### src/rtl/fire4_5_expand3_sched.sv
// Sequencer for the shared fire4/fire5 3x3 expand datapath.
// Runs fire4 expand3, acknowledges it, runs fire5 expand3, acknowledges it,
// and while each layer runs it streams the ifm read addresses for a 3x3,
// stride-1, pad-1 window in position-major, channel-minor tap order.
module fire4_5_expand3_sched #(
    parameter int WOUT       = 32,
    parameter int W_IN       = 32,
    parameter int CHIN       = 32,
    parameter int KERNEL_DIM = 3,
    parameter int PAD        = 1,
    parameter int ADDR_W     = 15
) (
    input  logic              clk,
    input  logic              rst,
    input  logic              start,
    input  logic              fire4_expand_3_finish,
    input  logic              fire5_expand_3_finish,
    output logic              fire4_expand_3_en,
    output logic              fire5_expand_3_en,
    output logic              ram_feedback_4,
    output logic              ram_feedback_5,
    output logic [ADDR_W-1:0] ifm_addr,
    output logic              ifm_pad,
    output logic              ifm_valid,
    output logic              busy,
    output logic              done
);

    // Real taps per output pixel; index TAPS itself is the clear bubble.
    localparam int TAPS = KERNEL_DIM * KERNEL_DIM * CHIN;
    localparam int KW   = $clog2(TAPS + 1);
    localparam int CW   = (WOUT > 1) ? $clog2(WOUT) : 1;
    localparam int SW   = $clog2(W_IN) + 2;

    typedef enum logic [2:0] {IDLE, RUN4, ACK4, RUN5, ACK5, DONE} state_t;

    state_t               state;
    logic [KW-1:0]        k, adv_k;
    logic [CW-1:0]        c, r, adv_c, adv_r;
    logic                 frozen, adv_frozen;
    logic                 running;
    int                   ch, pos, kr, kc;
    logic signed [SW-1:0] ir, ic;
    logic                 tap_valid, tap_pad;
    logic [ADDR_W-1:0]    tap_addr;

    assign running = (state == RUN4) || (state == RUN5);

    // Next position of the window walk; outside RUN it points at the first tap
    always_comb begin
        adv_k      = '0;
        adv_c      = '0;
        adv_r      = '0;
        adv_frozen = 1'b0;
        if (running) begin
            adv_k      = k;
            adv_c      = c;
            adv_r      = r;
            adv_frozen = frozen;
            if (!frozen) begin
                if (k == KW'(TAPS)) begin
                    if (c == CW'(WOUT - 1) && r == CW'(WOUT - 1)) begin
                        adv_frozen = 1'b1;
                    end else begin
                        adv_k = '0;
                        if (c == CW'(WOUT - 1)) begin
                            adv_c = '0;
                            adv_r = r + CW'(1);
                        end else begin
                            adv_c = c + CW'(1);
                        end
                    end
                end else begin
                    adv_k = k + KW'(1);
                end
            end
        end
    end

    // Decode the next tap into channel / window offset and the ifm address
    always_comb begin
        ch        = int'(adv_k) % CHIN;
        pos       = int'(adv_k) / CHIN;
        kr        = pos / KERNEL_DIM;
        kc        = pos % KERNEL_DIM;
        ir        = SW'(int'(adv_r) + kr - PAD);
        ic        = SW'(int'(adv_c) + kc - PAD);
        tap_valid = !adv_frozen && (adv_k != KW'(TAPS));
        tap_pad   = 1'b1;
        tap_addr  = '0;
        if (tap_valid) begin
            tap_pad = (ir < 0) || (int'(ir) >= W_IN) || (ic < 0) || (int'(ic) >= W_IN);
            if (!tap_pad) begin
                tap_addr = ADDR_W'(ch * W_IN * W_IN + int'(ir) * W_IN + int'(ic));
            end
        end
    end

    // Layer FSM with registered enables, acknowledges and address stream
    always_ff @(posedge clk) begin
        if (rst) begin
            state             <= IDLE;
            k                 <= '0;
            c                 <= '0;
            r                 <= '0;
            frozen            <= 1'b0;
            fire4_expand_3_en <= 1'b0;
            fire5_expand_3_en <= 1'b0;
            ram_feedback_4    <= 1'b0;
            ram_feedback_5    <= 1'b0;
            ifm_addr          <= '0;
            ifm_pad           <= 1'b0;
            ifm_valid         <= 1'b0;
            busy              <= 1'b0;
            done              <= 1'b0;
        end else begin
            k              <= adv_k;
            c              <= adv_c;
            r              <= adv_r;
            frozen         <= adv_frozen;
            ram_feedback_4 <= 1'b0;
            ram_feedback_5 <= 1'b0;
            ifm_addr       <= '0;
            ifm_pad        <= 1'b0;
            ifm_valid      <= 1'b0;
            case (state)
                IDLE, DONE: begin
                    if (start) begin
                        state             <= RUN4;
                        fire4_expand_3_en <= 1'b1;
                        busy              <= 1'b1;
                        done              <= 1'b0;
                        ifm_addr          <= tap_addr;
                        ifm_pad           <= tap_pad;
                        ifm_valid         <= tap_valid;
                    end
                end
                RUN4: begin
                    if (fire4_expand_3_finish) begin
                        state             <= ACK4;
                        fire4_expand_3_en <= 1'b0;
                        ram_feedback_4    <= 1'b1;
                        k                 <= '0;
                        c                 <= '0;
                        r                 <= '0;
                        frozen            <= 1'b0;
                    end else begin
                        ifm_addr  <= tap_addr;
                        ifm_pad   <= tap_pad;
                        ifm_valid <= tap_valid;
                    end
                end
                ACK4: begin
                    state             <= RUN5;
                    fire5_expand_3_en <= 1'b1;
                    ifm_addr          <= tap_addr;
                    ifm_pad           <= tap_pad;
                    ifm_valid         <= tap_valid;
                end
                RUN5: begin
                    if (fire5_expand_3_finish) begin
                        state             <= ACK5;
                        fire5_expand_3_en <= 1'b0;
                        ram_feedback_5    <= 1'b1;
                        k                 <= '0;
                        c                 <= '0;
                        r                 <= '0;
                        frozen            <= 1'b0;
                    end else begin
                        ifm_addr  <= tap_addr;
                        ifm_pad   <= tap_pad;
                        ifm_valid <= tap_valid;
                    end
                end
                ACK5: begin
                    state <= DONE;
                    busy  <= 1'b0;
                    done  <= 1'b1;
                end
                default: state <= IDLE;
            endcase
        end
    end

endmodule

### config.mk
export PLATFORM = asap7
export DESIGN_NAME = fire4_5_expand3_sched
export DESIGN_NICKNAME = d
export VERILOG_FILES = /design/src/rtl/fire4_5_expand3_sched.sv
export SDC_FILE = /design/constraint.sdc
export NUM_CORES = 1
export LEC_CHECK = 0
export ABC_AREA = 1
export BUFFER_PORTS_ARGS = -buffer_cell BUFx4_ASAP7_75t_R
export CORE_MARGIN = 0.5
export CORE_UTILIZATION = 61
export CORNER = TC
export CTS_CLUSTER_SIZE = 14
export DETAILED_ROUTE_END_ITERATION = 12
export GPL_TIMING_DRIVEN = 0
export PLACE_DENSITY = 0.9
export SLEW_MARGIN = 20
export SYNTH_ARGS = -nofsm -noshare
export SYNTH_HDL_FRONTEND = slang
export SYNTH_SLANG_ARGS = --single-unit
export TNS_END_PERCENT = 20
### constraint.sdc
# times in ps, capacitances in fF
create_clock -name clk -period 705 [get_ports clk]
set_input_delay 35.25 -clock clk [delete_from_list [all_inputs] [get_ports clk]]
set_output_delay 35.25 -clock clk [all_outputs]
set_load 0.5 [all_outputs]
==> impl_metrics.csv, run 1 <==
group,metric,value,unit
timing,tightest_slew,103,ps
timing,slew_violations,0,
min_path,holdCritPathClass,"input pin to register",
worst_setup_path,startpoint,"k[0]",
global_route,grt_first_pass_wirelength,1460,um
timing,fin_crit,680,ps
placed_design,gp_congestion,0.593,
drt,num_vias,3653,
clock_tree,numCtsBuffers,5,
drt,drc_errors,0,
global_route,grt_pass1_vias,3503,
yosys,syn_area_per_cell,0.113,um^2
finish,finalInstanceArea,59.7,um^2
pwr,p_leak,63.9,nW
finish,layout_commonest_cell,"INVx1",
pwr,p_per_area,3750,mW/mm^2
placed_design,portBuffers,27,
finish,drive_gt1_frac,0.298,
worst_setup_path,cp_max_fo,7,
drt,via_per_inst,6.26,
pwr,ir_drop,1.23,mV
clock_tree,clock_path_buffers,2,
drt,avgRoutedWirePerCell,1.48,um
drt,postRouteAntennaNets,0,
drt,dr.pass1.iters,3,
clock_tree,clockRootBuffer,"BUFx2",
yosys,ys_ff_latch,46,
finish,area_growth,12.9,%
yosys,synthesis.area,52.8,um^2
floorplan,num_rows,34,
worst_setup_path,crit_cells,22,
floorplan,start_util,0.623,
worst_setup_path,cp_top_family,"simple AND/OR/NAND/NOR gates",
finish,final_cell_mix,"INVx1 (85), NOR2x1 (59), DFFHQNx1 (45), NAND2x1 (41)",
timing,clock.fmax,1.47,GHz
flow_run,cap_violations,0,
placed_design,placed_cells,562,
run_status,status,"complete, no violations",
worst_setup_path,worstPathArrival,723,ps
clock_tree,path_clk_slew,40,ps
clock_tree,cts.sinks,46,
global_route,grtUsageTotal,0.102,
worst_setup_path,critPathBufInv,4,
worst_setup_path,crit_slowest_cell,"DFFHQNx2",
timing,relSlewSlack,0.678,
yosys,ys_seq_area_frac,0.254,
drt,wl_m3,463,um
placed_design,dpl.hpwl,697,um
timing,post-route-period-util,0.965,
floorplan,dieArea,106,um^2
worst_setup_path,setup.worst_path.end,"ifm_addr[14]",
finish,nets,525,
timing,finalSetupViolCount,0,
finish,insertedDiodeCount,0,
yosys,yosysWarnings,1,
drt,drt_wl_total,863,um
finish,fillCellCount,420,
worst_setup_path,worstSetupPathType,"register to register",
floorplan,die_w,10.3,um
pwr,finalPower,224,uW
drt,m2_length,308,um
worst_setup_path,r2r_cells,22,
global_route,grt_start_max_net_pins,14,
worst_setup_path,r2r_start,"k[0]",
finish,instances_no_fill,584,
timing,hold_viol_final,0,
clock_tree,h-tree-depth,2,
floorplan,pin_count,28,
clock_tree,cts_tree,"built",
worst_setup_path,end_kind,"register",
worst_setup_path,r2r-end,"ifm_addr[14]",
floorplan,core,84.8,um^2
global_route,grt.overflow.total,0,
drt,dr.first_iter.drc_count,48,
worst_setup_path,worst_ep_required_time,748,ps
clock_tree,worstSkewPairLatency,57,ps
worst_setup_path,reg2reg_slack,25,ps
timing,clock_skew,6.30,ps
worst_setup_path,slowest_delay,79,ps
yosys,ys_types,33,
drt,m4_length,78,um
worst_setup_path,path_cells,"BUFx3, NAND2x1, NOR2x1, NAND3x1, NAND3x1, AOI21x1, NAND2x2, INVx3, NOR2x1, XOR2x2, AOI21x1, FAx1, INVx1, FAx1, NAND2x2, FAx1, INVx1, XOR2x2, NAND2x1, NOR3x1, NAND2x1, AOI21x1",
yosys,syn-num-nets,477,
yosys,synthCells,467,
placed_design,dpl_cell_area,57.6,um^2
floorplan,die-height,10.3,um
worst_setup_path,startpoint_type,"register",
-- routing by layer --
layer / up-vias / GRT usage / part of all wire
M2: 1928 / 0.227 / 0.36
M1: 1541 / - / -
M6: 0 / 0 / 0
M3: 167 / 0.224 / 0.54
M4: 17 / 0.0214 / 0.090
M5: 0 / 0.0195 / 0.014
M7: - / 0 / 0
-- synth_stat cells --
library cell,instances,area [um^2]
NOR3x1,6,0.962
AND2x4,1,0.146
XOR2x2,14,2.25
NOR2x2,6,0.875
INVx1,87,3.81
OA211x2,5,0.583
BUFx8,3,0.525
NAND2x2,7,1.02
BUFx2,2,0.146
AND2x2,29,2.54
OAI21x1,27,3.15
BUFx4f,1,0.117
INVx3,1,0.0729
AOI21x1,29,3.38
AO21x1,18,1.57
BUFx6f,1,0.146
NOR3x2,1,0.292
AND3x1,23,2.01
OR4x1,2,0.204
XOR2x1,1,0.175
OR3x1,13,1.14
NAND3x1,9,1.44
XNOR2x2,2,0.321
BUFx3,1,0.0875
OR5x1,1,0.117
INVx2,5,0.292
INVx5,1,0.102
FAx1,5,1.02
OA21x2,18,1.84
NOR2x1,59,5.16
BUFx12f,1,0.262
DFFHQNx1,46,13.4
NAND2x1,42,3.67
-- worst min path at each step --
stage / start / endpoint / slack (ps) / cells past startpoint
global placement: rst / fire5_expand_3_en / 57 / 2
global route: rst / fire5_expand_3_en / 3 / 3
CTS: rst / fire5_expand_3_en / 5 / 3
detailed placement: rst / fire5_expand_3_en / 58 / 2
finish: fire4_expand_3_finish / ram_feedback_4 / 6 / 3
floorplan: rst / fire5_expand_3_en / 30 / 1
-- area by class of cell --
cell class / instances / area [um^2] / share of cell area
clock buffers: 8 / 0.758 / 0.0127
well taps: 68 / 1.98 / 0.0332
inverters: 94 / 4.30 / 0.0721
plain buffers: 9 / 1.28 / 0.0215
multi-input cells: 318 / 34.0 / 0.569
flip-flops and latches: 46 / 13.4 / 0.225
repair buffers: 41 / 3.95 / 0.0662
-- cells by family (layout without fill, tap and decap cells) --
kind of cell | count (synthesis) | in the layout | synth area share
AND/OR/NAND/NOR | 199 | 199 | 0.371
buffers and inverters | 103 | 152 | 0.105
XOR/XNOR | 17 | 17 | 0.0519
adder cells (fa/ha/maj) | 5 | 5 | 0.0193
AO/OA/AOI/OAI | 97 | 97 | 0.199
flip-flops | 46 | 46 | 0.254
-- sequential cells by signal (all words and copies together) (netlist names) --
| name | count |
|---|---|
| ifm_addr | 15 |
| k | 9 |
| c | 5 |
| r | 5 |
| state | 3 |
| busy | 1 |
| done | 1 |
| fire4_expand_3_en | 1 |
| fire5_expand_3_en | 1 |
| frozen | 1 |
| ifm_pad | 1 |
| ifm_valid | 1 |
| ram_feedback_4 | 1 |
| ram_feedback_5 | 1 |
-- per-stage QoR --
step                      setup WS (ps)   util  hold WS (ps)  setup TNS (ps)
after floorplan                    51.1      -          30.0               0
after global placement             12.3  0.679          57.2               0
after detailed placement           1.64  0.679          57.5               0
after CTS                          1.55  0.692          4.68               0
after global routing              -2.39  0.704          3.15           -2.39
final                              24.6  0.704          6.14               0
-- where the power goes --
group	switching [mW]	leakage [nW]	internal (mW)
Clock	0.0241	0.853	0.0171
Sequential	0.00441	10.2	0.0880
Combinational	0.0483	52.9	0.0419
Total	0.0769	63.9	0.147
-- worst reg2reg max path: stages (launching register included) --
cell	delay (ps)
DFFHQNx2	79
BUFx3	28
NAND2x1	14
NOR2x1	17
NAND3x1	34
NAND3x1	19
AOI21x1	42
NAND2x2	25
INVx3	17
NOR2x1	15
XOR2x2	35
AOI21x1	23
FAx1	22
INVx1	29
FAx1	48
NAND2x2	49
FAx1	51
INVx1	23
XOR2x2	42
NAND2x1	14
NOR3x1	18
NAND2x1	12
AOI21x1	14
-- what timing repair did --
item                                   4_1_cts  5_1_grt
gates resized for setup                      1        5
hold buffers                                 2        0
endpoints found under the hold margin        3        0
setup endpoints to repair                    1        4
setup buffers                                2       10
pin swaps                                    0        4
Power figures use the tool's default switching activity.
==> run 2: changes to the inputs <==
--- a/config.mk
+++ b/config.mk
@@ -7,7 +7,6 @@
 export LEC_CHECK = 0
 export ABC_AREA = 1
 export BUFFER_PORTS_ARGS = -buffer_cell BUFx4_ASAP7_75t_R
-export CORE_MARGIN = 0.5
 export CORE_UTILIZATION = 61
 export CORNER = TC
 export CTS_CLUSTER_SIZE = 14
==> run 2 against run 1 <==
Net effect: worst setup slack improved by 0.32 ps; clock skew down 0.60 ps; final area is 1.1% higher; combinational power grew 1%; non-clock buffer count is 3 higher; die area rose by 20%; wire length up 2.2%; sequential share of layout area fell by 0.22 points; worst hold slack lost 2.6 ps; total power grew 6.8%; first-iteration DRC count rose by 25%; clock power increased by 35%.
==> impl_metrics.csv, run 2 (same netlist as run 1, synthesis figures left out) <==
group,metric,value,unit
clock_tree,worstSkewPairLatency,57,ps
floorplan,num_rows,34,
worst_setup_path,cp_max_fo,10,
timing,clock_skew,5.70,ps
placed_design,portBuffers,27,
drt,avgRoutedWirePerCell,1.50,um
worst_setup_path,critPathBufInv,6,
drt,dr.first_iter.drc_count,60,
worst_setup_path,worstPathArrival,723,ps
global_route,grtUsageTotal,0.0871,
drt,m2_length,318,um
timing,fin_ws,24.9,ps
worst_setup_path,startpoint_type,"register",
floorplan,start_util,0.623,
drt,wl_m3,461,um
finish,drive_gt1_frac,0.301,
finish,area_growth,14.2,%
worst_setup_path,r2r_cells,25,
timing,rsz0062_at_grt,"no",
global_route,grt_pass1_vias,3478,
flow_run,cap_violations,0,
finish,largest_register,"ifm_addr",
timing,slew_violations,0,
clock_tree,path_clk_slew,46,ps
pwr,p_leak,65.2,nW
clock_tree,clock_path_buffers,2,
timing,tightest_slew,104,ps
timing,fin_crit,680,ps
pwr,ir_drop,1.15,mV
timing,finalSetupViolCount,0,
timing,relSlewSlack,0.675,
drt,postRouteAntennaNets,0,
floorplan,pin_count,28,
pwr,p_per_area,3970,mW/mm^2
placed_design,dp_slack,3.90,ps
timing,finalSetupTns,0,ps
drt,drc_errors,0,
worst_setup_path,worstSetupPathType,"register to register",
clock_tree,h-tree-depth,2,
placed_design,gp_congestion,0.584,
clock_tree,cts.sinks,46,
timing,hold_viol_final,0,
worst_setup_path,crit_cells,25,
worst_setup_path,cp_top_family,"simple AND/OR/NAND/NOR gates",
timing,post-route-period-util,0.965,
finish,top_regs,"ifm_addr x15, k x9",
global_route,grt_first_pass_wirelength,1460,um
floorplan,die_w,11.3,um
drt,dr.pass1.iters,4,
global_route,grt.overflow.total,0,
drt,drt_wl_total,882,um
min_path,hold_path_depth,3,
drt,num_vias,3701,
worst_setup_path,slowest_delay,70,ps
placed_design,dpl.hpwl,719,um
drt,via_per_inst,6.30,
finish,insertedDiodeCount,0,
drt,m4_length,86,um
worst_setup_path,end_kind,"register",
timing,clock.fmax,1.47,GHz
worst_setup_path,crit_slowest_cell,"DFFHQNx1",
global_route,grt_start_max_net_pins,15,
floorplan,dieArea,128,um^2
finish,final_cell_mix,"INVx1 (86), NOR2x1 (58), DFFHQNx1 (44), NAND2x1 (42)",
clock_tree,clockRootBuffer,"BUFx2",
clock_tree,numCtsBuffers,5,
worst_setup_path,worst_ep_required_time,748,ps
finish,layout_commonest_cell,"INVx1",
min_path,holdCritPathClass,"input pin to register",
finish,nets,528,
floorplan,die-height,11.3,um
clock_tree,cts_tree,"built",
floorplan,core,84.8,um^2
run_status,status,"complete, no violations",
finish,largest_reg_flops,15,
[run 2: final timing paths]
check | to | slack, ps | startpoint
min | ram_feedback_4 | 4 | fire4_expand_3_finish
min reg2reg | fire5_expand_3_en | 65 | fire5_expand_3_en
max | ifm_addr[14] | 25 | k[3]
max reg2reg | ifm_addr[14] | 25 | k[3]
[run 2: area by class of cell]
type	instances	area, um^2
repair buffers	44	4.26
plain buffers	9	1.28
flip-flops and latches	46	13.4
fillers	392	24.5
inverters	94	4.29
multi-input cells	318	33.9
well taps	68	1.98
clock buffers	8	1.12
[run 2: worst min-delay path: cells and delay by family]
kind	cells	cell delay [ps]
buffers and inverters	1	23
AND/OR/NAND/NOR	2	25
[run 2: metal layers]
layer / track usage / part of all wire / up-vias
M7: 0 / 0 / -
M6: 0 / 0 / 0
M1: - / - / 1547
M5: 0.0190 / 0.018 / 0
M3: 0.188 / 0.52 / 186
M4: 0.0196 / 0.098 / 18
M2: 0.194 / 0.36 / 1950
[run 2: where the power goes]
part           switching (mW)  internal, mW
clock network          0.0260        0.0297
logic                  0.0489        0.0425
registers             0.00401        0.0880
total                  0.0788         0.160
[run 2: metrics by stage]
stage / hold slack [ps] / power, mW / instances / instance area [um^2] / utilization
final: 3.51 / 0.239 / 587 / 60.3 / 0.712
after global placement: 57.4 / 0.184 / 562 / 57.6 / 0.679
after detailed placement: 57.4 / 0.185 / 562 / 57.6 / 0.679
after CTS: 1.49 / 0.238 / 572 / 58.9 / 0.694
after floorplan: 30.0 / 0.169 / 467 / 52.8 / -
after global routing: 3.38 / 0.246 / 587 / 60.3 / 0.712
[run 2: what timing repair did]
action | in CTS | in global routing
hold buffers | 2 | 1
pin swaps | 0 | 5
hold endpoints to repair | 3 | 1
setup buffers | 0 | 14
resized for setup | 1 | 4
endpoints found under the setup margin | 1 | 5
==> run 3: changes to the inputs <==
--- a/config.mk
+++ b/config.mk
@@ -7,12 +7,13 @@
 export LEC_CHECK = 0
 export ABC_AREA = 1
 export BUFFER_PORTS_ARGS = -buffer_cell BUFx4_ASAP7_75t_R
-export CORE_UTILIZATION = 61
+export CAP_MARGIN = 20
+export CORE_UTILIZATION = 45
 export CORNER = TC
 export CTS_CLUSTER_SIZE = 14
 export DETAILED_ROUTE_END_ITERATION = 12
 export GPL_TIMING_DRIVEN = 0
-export PLACE_DENSITY = 0.9
+export PLACE_DENSITY = 0.72
 export SLEW_MARGIN = 20
 export SYNTH_ARGS = -nofsm -noshare
 export SYNTH_HDL_FRONTEND = slang
==> run 3 against run 2 <==
Net effect: largest power group unchanged; sequential power about the same; cell count increased by 1.2%; critical path type unchanged; die area rose by 29%; worst hold slack better by 0.38 ps; critical endpoint unchanged; maximum frequency up 0.20%.
==> impl_metrics.csv, run 3 (same netlist as run 1, synthesis figures left out) <==
group,metric,value,unit
floorplan,dieArea,165,um^2
finish,final_cell_mix,"INVx1 (86), NOR2x1 (59), DFFHQNx1 (45), NAND2x1 (42), BUFx4 (32)",
timing,finalSetupViolCount,0,
worst_setup_path,end_kind,"register",
worst_setup_path,r2r_start,"k[2]",
run_status,status,"complete, no violations",
timing,post-route-period-util,0.963,
floorplan,num_rows,39,
drt,avgRoutedWirePerCell,1.47,um
timing,rsz0062_at_grt,"no",
worst_setup_path,r2r_cells,24,
pwr,p_leak,64.2,nW
clock_tree,cts_tree,"built",
finish,layout_commonest_cell,"INVx1",
pwr,ir_drop,2.16,mV
drt,m4_length,66,um
pwr,swShare,0.346,
floorplan,pin_count,28,
finish,area_growth,13.7,%
timing,fin_crit,679,ps
finish,largest_register,"ifm_addr",
global_route,grt_pass1_vias,3389,
floorplan,die_w,12.8,um
min_path,holdCritPathClass,"input pin to register",
finish,top_regs,"ifm_addr x15, k x9",
drt,via_per_inst,6.11,
floorplan,start_util,0.465,
pwr,p_comb_frac,0.392,
min_path,min_from,"rst",
placed_design,portBuffers,27,
worst_setup_path,setup.worst_path.end,"ifm_addr[14]",
timing,clock.fmax,1.47,GHz
drt,num_vias,3632,
timing,relSlewSlack,0.672,
global_route,grtUsageTotal,0.0687,
clock_tree,worstSkewPairLatency,59,ps
finish,fillCellCount,599,
pwr,p_int,151,uW
drt,m2_length,359,um
drt,wl_m3,430,um
global_route,grt_start_max_net_pins,16,
placed_design,gp_congestion,0.548,
worst_setup_path,reg2reg_slack,26,ps
finish,nets,525,
timing,tightest_slew,105,ps
drt,drt_wl_total,876,um
worst_setup_path,cp_max_fo,10,
finish,drive_gt1_frac,0.293,
timing,clock_skew,4.07,ps
timing,finalSetupTns,0,ps
drt,dr.first_iter.drc_count,50,
drt,postRouteAntennaNets,0,
placed_design,dpl.hpwl,720,um
pwr,finalPower,231,uW
floorplan,die-height,12.8,um
clock_tree,cts.sinks,46,
finish,insertedDiodeCount,0,
drt,dr.pass1.iters,3,
worst_setup_path,r2r-end,"ifm_addr[14]",
clock_tree,path_clk_slew,30,ps
clock_tree,h-tree-depth,2,
worst_setup_path,startpoint,"k[2]",
pwr,switching_power,80.0,uW
pwr,power.share.clock,0.209,
drt,topRoutingLayerUsed,"M5",
worst_setup_path,worstSetupPathType,"register to register",
global_route,grt_first_pass_wirelength,1510,um
floorplan,core,114,um^2
flow_run,cap_violations,0,
timing,hold_viol_final,0,
clock_tree,numCtsBuffers,5,
clock_tree,clock_path_buffers,2,
worst_setup_path,worst_ep_required_time,762,ps
worst_setup_path,worstPathArrival,736,ps
worst_setup_path,startpoint_type,"register",
timing,slew_violations,0,
finish,largest_reg_flops,15,
global_route,grt.overflow.total,0,
drt,drc_errors,0,
pwr,p_per_area,3850,mW/mm^2
pwr,seq_power_share,0.398,
clock_tree,clockRootBuffer,"BUFx4",
run 3: cell types whose count changed in the layout (fill, tap and decap cells not counted), sizes merged:
cell / change
BUF: -5
INV: +2
run 3: metrics by stage:
stage / instances / hold WS (ps) / area (um^2) / worst slack, ps / utilization
3_3_place_gp: 572 / 57.4 / 57.9 / 5.08 / 0.509
6_report: 594 / 3.89 / 60.1 / 26.2 / 0.528
4_1_cts: 582 / 4.23 / 58.9 / 2.32 / 0.518
2_1_floorplan: 467 / 30.0 / 52.8 / 51.1 / -
5_1_grt: 594 / 3.86 / 60.1 / 0.353 / 0.528
3_5_place_dp: 572 / 57.5 / 57.9 / 0.422 / 0.509
run 3: routing by layer:
layer,vias to the layer above,GRT usage
M6,0,0
M4,22,0.0160
M3,146,0.141
M2,1923,0.161
M7,-,0
M5,0,0.0163
M1,1541,-
run 3: how the worst min path moves through the flow:
stage          slack [ps]  cells past startpoint                 to
4_1_cts                 4                      3  fire5_expand_3_en
3_3_place_gp           57                      2  fire5_expand_3_en
6_report                4                      3  fire5_expand_3_en
5_1_grt                 4                      3  fire5_expand_3_en
3_5_place_dp           58                      2  fire5_expand_3_en
2_1_floorplan          30                      1  fire5_expand_3_en
run 3: timing repair:
| action | CTS | global route |
|---|---|---|
| endpoints found under the hold margin | 3 | 0 |
| hold buffers | 2 | 0 |
| resized for setup | 0 | 3 |
| setup buffers | 0 | 12 |
| endpoints found under the setup margin | 0 | 6 |
run 3: worst max-delay path: stages (launching register included):
cell and delay (ps):
DFFHQNx1 73, NOR2x1 32, NAND2x2 21, NOR2x1 20, AND2x4 24, OA21x2 22, BUFx4f 24, INVx5 14
NAND2x2 19, INVx3 14, OAI21x1 20, NOR2x1 13, AO21x1 30, XOR2x2 39, AO21x1 23, FAx1 30
OR4x2 58, BUFx12f 26, FAx1 45, INVx1 23, XOR2x2 33, NAND2x1 19, NOR3x1 18, NAND2x1 17
AOI21x1 11
run 3: final cells by class:
cell class	count	area (um^2)	share of cell area
multi-input cells	318	33.9	0.564
flip-flops and latches	46	13.4	0.224
inverters	94	4.29	0.0714
repair buffers	41	4.01	0.0667
well taps	78	2.27	0.0379
plain buffers	9	1.28	0.0214
clock buffers	6	0.714	0.0119
clock inverters	2	0.190	0.00316
run 3: power groups by stage:
| stage | sequential (mW) | clock [mW] | combinational [mW] |
|---|---|---|---|
| 6_report | 0.0922 | 0.0485 | 0.0908 |
| 5_1_grt | 0.0925 | 0.0517 | 0.0950 |
| 4_1_cts | 0.0927 | 0.0493 | 0.0891 |
| 3_5_place_dp | 0.0963 | 0 | 0.0887 |
| 3_3_place_gp | 0.0962 | 0 | 0.0882 |
| 2_1_floorplan | 0.0958 | 0 | 0.0737 |
